==> src/rtl/wb_regfile.sv <==
// wb_regfile: writeback stage of the 5-stage RV32I core.
// Selects the writeback value from the MEM/WB register, writes the 32x32
// architectural register file and serves two write-first read ports to decode.
// Optional macro WB_INSTRET_EN: when defined, a 64-bit retired-instruction
// counter and the last retired PC are kept; otherwise both read as zero.
module wb_regfile #(
  parameter int unsigned XLEN     = 32,
  parameter logic [31:0] RESET_SP = 32'h0000_0000
) (
  input  logic            clk,
  input  logic            rst,
  input  logic            reg_write_mem_pp,
  input  logic [1:0]      mem_reg_mem_pp,
  input  logic [XLEN-1:0] alu_res_mem_pp,
  input  logic [XLEN-1:0] wrap_load_mem_pp,
  input  logic [XLEN-1:0] next_sel_address_mem_pp,
  input  logic [31:0]     instruction_mem_pp,
  input  logic [XLEN-1:0] pre_address_mem_pp,
  input  logic [4:0]      rs1_addr,
  input  logic [4:0]      rs2_addr,
  output logic [XLEN-1:0] rs1_data,
  output logic [XLEN-1:0] rs2_data,
  output logic [XLEN-1:0] wb_data,
  output logic [4:0]      wb_rd,
  output logic            wb_we,
  output logic [63:0]     instret,
  output logic [XLEN-1:0] retire_pc
);

  logic [XLEN-1:0] regs [32];

  // Writeback source select; the reserved encoding falls back to the ALU result
  always_comb begin
    wb_data = alu_res_mem_pp;
    case (mem_reg_mem_pp)
      2'b01:   wb_data = wrap_load_mem_pp;
      2'b10:   wb_data = next_sel_address_mem_pp;
      default: wb_data = alu_res_mem_pp;
    endcase
  end

  assign wb_rd = instruction_mem_pp[11:7];
  assign wb_we = reg_write_mem_pp & (wb_rd != 5'd0) & ~rst;

  // Register array: reset loads x2 with the stack pointer, writes gated by wb_we
  always_ff @(posedge clk) begin
    if (rst) begin
      for (int unsigned i = 0; i < 32; i++) begin
        regs[i] <= (i == 2) ? RESET_SP[XLEN-1:0] : '0;
      end
    end else if (wb_we) begin
      regs[wb_rd] <= wb_data;
    end
  end

  // Read ports: x0 hardwired, same-cycle write forwarded (wb_we is low in reset)
  always_comb begin
    rs1_data = regs[rs1_addr];
    rs2_data = regs[rs2_addr];
    if (rs1_addr == 5'd0) begin
      rs1_data = '0;
    end else if (wb_we && (wb_rd == rs1_addr)) begin
      rs1_data = wb_data;
    end
    if (rs2_addr == 5'd0) begin
      rs2_data = '0;
    end else if (wb_we && (wb_rd == rs2_addr)) begin
      rs2_data = wb_data;
    end
  end

`ifdef WB_INSTRET_EN
  logic retire;
  assign retire = (instruction_mem_pp != 32'h0) & ~rst;

  // Retire bookkeeping: every non-bubble slot counts, independent of reg_write
  always_ff @(posedge clk) begin
    if (rst) begin
      instret   <= '0;
      retire_pc <= '0;
    end else if (retire) begin
      instret   <= instret + 64'd1;
      retire_pc <= pre_address_mem_pp;
    end
  end
`else
  assign instret   = '0;
  assign retire_pc = '0;

  // Only the rd field of the instruction and no PC are needed without the counter
  logic unused_retire;
  assign unused_retire = ^{pre_address_mem_pp, instruction_mem_pp[31:12],
                           instruction_mem_pp[6:0]};
`endif

endmodule
==> config.mk <==
export PLATFORM = ihp-sg13g2
export DESIGN_NAME = wb_regfile
export DESIGN_NICKNAME = d
export VERILOG_FILES = /design/src/rtl/wb_regfile.sv
export SDC_FILE = /design/constraint.sdc
export NUM_CORES = 2
export LEC_CHECK = 0
export BUFFER_PORTS_ARGS = -buffer_cell sg13g2_buf_2
export CAP_MARGIN = 20
export CELL_PAD_IN_SITES_DETAIL_PLACEMENT = 0
export CELL_PAD_IN_SITES_GLOBAL_PLACEMENT = 1
export CORE_ASPECT_RATIO = 0.5
export CORE_UTILIZATION = 52
export DETAILED_ROUTE_END_ITERATION = 16
export PLACE_DENSITY = 0.91
export REMOVE_ABC_BUFFERS = 1
export SYNTH_ARGS = -nofsm -noshare
export SYNTH_HDL_FRONTEND = slang
export SYNTH_SLANG_ARGS = --single-unit
==> constraint.sdc <==
create_clock -name clk -period 1.66 [get_ports clk]
set_input_delay 0.332 -clock clk [delete_from_list [all_inputs] [get_ports clk]]
set_output_delay 0.332 -clock clk [all_outputs]
set_load 0.01 [all_outputs]
# == Yosys cells after proc, flatten, opt, wreduce, memory -nomap -nowiden ==
# Memories as Yosys holds them, arrays and structs flattened.
# Index checks and enable logic that the tools add are counted.
# totals
reg_bits,0
latch_bits,0
ram_bits,1024
romBits,0
input_bits,175
out_inout_bits,198
elab_cells,27
memories,1
# memory_table
name,depth,width,read_ports,rd_ports_with_merged_regs,wr,line,text
regs,32,32,2,0,32,30,logic [XLEN-1:0] regs [32];
# op_classes
addsub,0
n_mul,0
div_mod_pow,0
magnitude_cmp,0
eq_ne,4
n_shift,0
n_mux,13
bitwise_logic,3
n_reduce_logical,6
# ops
op,count
32-bit 2-to-1 mux,5
32-bit case mux with 2 select lines,1
32-bit OR reduction,1
5-bit == test,2
5-bit logical NOT,2
1-bit 2-to-1 mux,6
5-bit 2-to-1 mux,1
5-bit nonzero test,1
1-bit bitwise AND,2
"2-bit by 1-bit == test with 1-bit output, second input constant",1
"2-bit == test, second input constant",1
1-bit logical AND,2
1-bit inverter,1

# == Logic depth before layout (Yosys ltp) ==
# depth
ltp_word,8
depth_mapped,10
mapped_depth_nobuf,6

# == Worst setup path after synthesis ==
# OpenSTA, ideal clock, no wires.
# synth_timing
path_type,in2out
startpoint,input port rs2_addr[0]
endpoint,output port rs2_data[26]
t_arrival_ns,1.288
t_required_ns,1.328
slack_ns,0.040
path_stages,7
cell_sequence,buf_8 -> buf_2 -> mux4_1 -> mux2_1 -> o21ai_1 -> a22oi_1 -> mux2_1
# synth_between
elab_chain_cells,4
word_cells_on_any_way,6
# synth_rtl
item,line,text
from (decl),20,"input logic [4:0] rs2_addr,"
branches (longest 3 deep; another with memory 32 x 32 bit),--,
32-bit 2-to-1 mux (*),65,if (rs2_addr == 5'd0) begin
to (decl),22,"output logic [XLEN-1:0] rs2_data,"
# Mark *: on every way between the ends.

# == Worst setup path after layout ==
# layout_timing
startpoint,input port rs1_addr[2]
endpoint,output port rs1_data[12]
# layout_between
elab_chain_cells,4
word_cells_on_any_way,6
# layout_rtl
item,line,text
from (decl),19,"input logic [4:0] rs1_addr,"
branches (longest 3 deep; another with memory 32 x 32 bit),--,
32-bit 2-to-1 mux (*),60,if (rs1_addr == 5'd0) begin
to (decl),21,"output logic [XLEN-1:0] rs1_data,"
# Marked as above.

==> flow_summary.rst <==
.. list-table::
   :header-rows: 1

   * - Metric
     - Value
   * - TritonCTS clock tree
     - built
   * - Number of clock sinks
     - 992
   * - Synthesized netlist cell count
     - ~5400
   * - Peak Freq
     - roughly 490 MHz
   * - Flip-flop cell with the highest count after synthesis
     - dfrbpq_1
   * - Type of the worst setup path
     - in -> out
   * - Core ar.
     - 213000 sq um
   * - Total number of nets in the final design
     - 7848
   * - Final setup slack of the worst path
     - -387 ps
   * - Worst path slowest cell
     - mux4_1
   * - Hold Vio Cnt, Final
     - 0
   * - Cells along the critical path
     - buf_16, buf_16, buf_16, buf_1, buf_8, mux4_1, a22oi_1, nand4_1, nand4_1, buf_4, o21ai_1, buf_2
   * - Placed wire-length estimate after detailed placement
     - 234000 um
   * - Mean area per synthesized cell
     - around 21 sq um
   * - Number of library cell types mapped by synthesis
     - 40
   * - Yosys Warn Count
     - 1
   * - Headroom to the max-slew limit
     - 87.0%
   * - Cell Count Post-Placement
     - roughly 7300
   * - Clock Tree Root
     - buf_16
   * - Flip-flop count of the largest register, all copies and words added
     - a little under 1000
   * - Overflow left after global routing
     - 0
   * - Reg2reg start
     - regs[17][29]
   * - Critical path destination
     - rs1_data[12]
   * - Hold-fix buffers, CTS
     - 0
   * - Top-Level Pins
     - between 300 and 400
   * - Die area
     - 251000 sq um
   * - Effective utilization at floorplan
     - 52.5%
   * - Element type at the critical path start
     - input port
   * - Pin slew with the least headroom to its limit
     - around 330 ps
   * - Die outline height
     - between 300 and 400 um
   * - Sequential fraction of the synthesis area
     - 43.4%
   * - Worst reg2reg path endpoint
     - regs[17][29]
   * - Count of standard-cell rows
     - between 80 and 90
   * - Number of tap cells inserted
     - 0
   * - Worst r2r path cells
     - 4
   * - Post-layout minimum cycle time
     - around 2000 ps
   * - Detail Route Antenna Nets
     - 0
   * - Final max-slew violation count
     - 0
   * - First-pass GRT wire length
     - around 450000 um
   * - Max-fanout violation count
     - 1
   * - Launching instance or port of the critical path
     - rs1_addr[2]
   * - Number of global-route vias before repair
     - 52700
   * - # port buffers
     - around 220
   * - Width of the die
     - between 600 and 700 um
   * - Period utilization
     - 123%
   * - Gpl congestion
     - 0.549
   * - Fin area
     - about 140000 sq um
   * - Total cell area at the placement stage
     - about 130000 sq um
   * - CTS clk-pin slew, worst paths
     - 20 ps
   * - Count of vias placed by the detailed router
     - 55000
   * - Number of buffers created by CTS
     - 173
   * - R2R setup slack
     - ~1000 ps
   * - Leakage power figure
     - ~5.8 uW
   * - Biggest regs
     - regs x992
   * - Final setup violation count
     - 85
   * - DRC violations left
     - 0
   * - Outcome
     - complete, but fails checks
   * - Required @ worst endpoint
     - approximately 1300 ps
   * - Count of routing violations after the opening detailed-route iteration
     - 5471
   * - Longest Clk Path Bufs
     - 4
   * - Failing checks
     - max-fanout violations, negative setup slack
   * - Largest register by flop count
     - regs
   * - Type of the tightest min-delay check
     - reg -> reg
   * - Peak per-stage delay on the critical path
     - approximately 240 ps
   * - Kind of end point of the critical path
     - primary output
   * - Fraction of final layout cells with drive strength greater than 1
     - 18.5%
   * - Total power per unit cell area
     - 444 nW/um^2
   * - Maximum capacitance violations
     - 0
   * - Post-Syn Area
     - 112000 sq um
   * - Most repeated library cell on the critical path
     - buf_16
   * - Highest metal layer with signal wires
     - Metal5
   * - Total negative slack
     - -16880 ps
   * - Post-route Metal2 wirelength
     - roughly 150000 um
   * - Setup WS pre-CTS
     - -687 ps
   * - Non-filler cells in the finished layout
     - between 7000 and 8000
   * - Maximum VDD drop
     - 0.0161 V
   * - Antenna diode instance count
     - 0
   * - Setup Skew
     - 0 ps
   * - Maximum net fanout on the critical path
     - 6
   * - Wire length on Metal3
     - ~140000 um
   * - Avg WL per Cell
     - 41.2 um
   * - Area growth, synth to finish
     - 26.4%
   * - Routed via count divided by cell count
     - about 7
   * - Largest net degree at the start of global routing
     - 17
   * - Unrepaired setup endpoints after global routing
     - true
   * - Number of antenna violations at the first check in global routing
     - 0
   * - Worst-Skew Late Latency
     - approximately 400 ps
   * - Routed length on Metal4
     - between 20000 and 30000 um
   * - Global-route usage over all layers
     - 15.3%
   * - Drt first pass iters
     - 5
   * - DRT Wirelength
     - about 320000 um
   * - Arrival time at the worst endpoint
     - between 1500 and 2000 ps
   * - Depth of the CTS H-tree
     - 5
   * - Yosys reg bits
     - 992
==> report_power, final <==
part,switching [uW],total (uW),internal [uW]
registers,112,32800,32700
logic,3110,6700,3580
clock network,7910,23400,15500
total,11100,62900,51800
==> per-layer routing <==
metal | vias to the layer above | GRT usage, %
Metal5 | - | 0.381
Metal4 | 147 | 1.96
Metal3 | 3529 | 24.5
Metal2 | 26500 | 35.7
Metal1 | 24800 | -
==> metrics by stage <==
| step | hold WS [ps] | power (uW) | utilization (%) |
|---|---|---|---|
| after global placement | 294 | 38600 | 59.4 |
| after CTS | 308 | 62300 | 65.6 |
| after detailed placement | 300 | 38700 | 59.5 |
| after global routing | 307 | 63900 | 66.4 |
| after floorplan | 278 | 35600 | - |
| final | 311 | 62900 | 66.4 |
==> synthesized netlist by cell type, types with 2 or more instances <==
master       n  area [sq um]
o21ai_1   1154         10500
dfrbpq_1   992         48600
nand3b_1   992         12600
mux4_1     419         16000
buf_1      243          1760
mux2_1     232          4210
buf_2      203          1840
buf_8      203          4790
nand2_1    158          1150
a22oi_1    126          1370
buf_4      111          1610
nand2b_1    96           871
nand3_1     71           644
buf_16      55          2490
inv_1       45           245
a221oi_1    44           639
nor2_1      44           319
or2_1       39           354
nand4_1     35           381
a21oi_1     34           308
and3_1      23           292
nor2b_1     23           209
and2_1      15           136
nor3_1      14           127
a21o_1      10           127
nor2_2       6          65.3
xor2_1       6          87.1
nand2_2      5          54.4
nand2b_2     5          72.6
or4_1        5          72.6
xnor2_1      4          58.1
inv_2        3          21.8
nor3_2       2          32.7
nor4_1       2          21.8
==> placed cells by master, fill, tap and decap left out, types with 9 or more instances in the layout <==
cell / count
buf_16: 321
a21oi_2: 12
nor2_1: 33
a21o_1: 9
nand3b_1: 992
and3_1: 21
dfrbpq_1: 932
buf_2: 441
nand2b_1: 96
buf_8: 299
tiehi: 992
buf_1: 710
a21oi_1: 23
mux2_1: 230
nand4_1: 35
nand2_2: 12
and2_1: 11
a22oi_1: 126
inv_1: 31
dfrbpq_2: 60
mux4_1: 419
tielo: 96
o21ai_1: 1154
buf_4: 208
a221oi_1: 44
nor2b_1: 17
nand2_1: 151
nand3_1: 71
nor2_2: 17
or2_1: 38
==> worst max-delay path, delay by kind of cell <==
| family | cells | cell delay, ps |
|---|---|---|
| multiplexers | 1 | 240 |
| AO/OA/AOI/OAI | 2 | 150 |
| AND/OR/NAND/NOR | 2 | 350 |
| buffers and inverters | 7 | 610 |
==> logic make-up after synthesis <==
logic type                after synthesis  synth area share [%]
buffers and inverters                 863                  11.4
and+or+nand+nor                      1538                  15.6
muxes                                 651                  18.0
xor gates and xnor gates               10                 0.130
other                                   2                0.0130
AOI/OAI and AO/OA                    1369                  11.5
DFF                                   992                  43.4
==> final cells by class <==
cell class | count | area (sq um)
tie | 1088 | 7900
inverter | 48 | 379
fill | 9028 | 71600
sequential | 992 | 48700
multi-input combinational | 3568 | 50900
clock buffer | 177 | 8030
timing repair buffer | 1802 | 25800
==> how the worst min path moves through the flow <==
stage | start | endpoint | slack, ps | cells past startpoint
final | regs[19][29] | regs[19][29] | 310 | 2
after detailed placement | regs[2][31] | regs[2][31] | 300 | 2
after global routing | rst | regs[16][0] | 310 | 4
after floorplan | regs[16][31] | regs[16][31] | 280 | 2
after CTS | regs[23][29] | regs[23][29] | 310 | 2
after global placement | regs[31][31] | regs[31][31] | 290 | 2
==> what timing repair did <==
item                                    4_1_cts  5_1_grt
setup buffers                               136      134
gates resized for setup                     427      172
pin swaps                                   165      139
cloned                                        0        0
endpoints found under the setup margin      200      129
No activity file was read; power rests on OpenSTA's default activity.
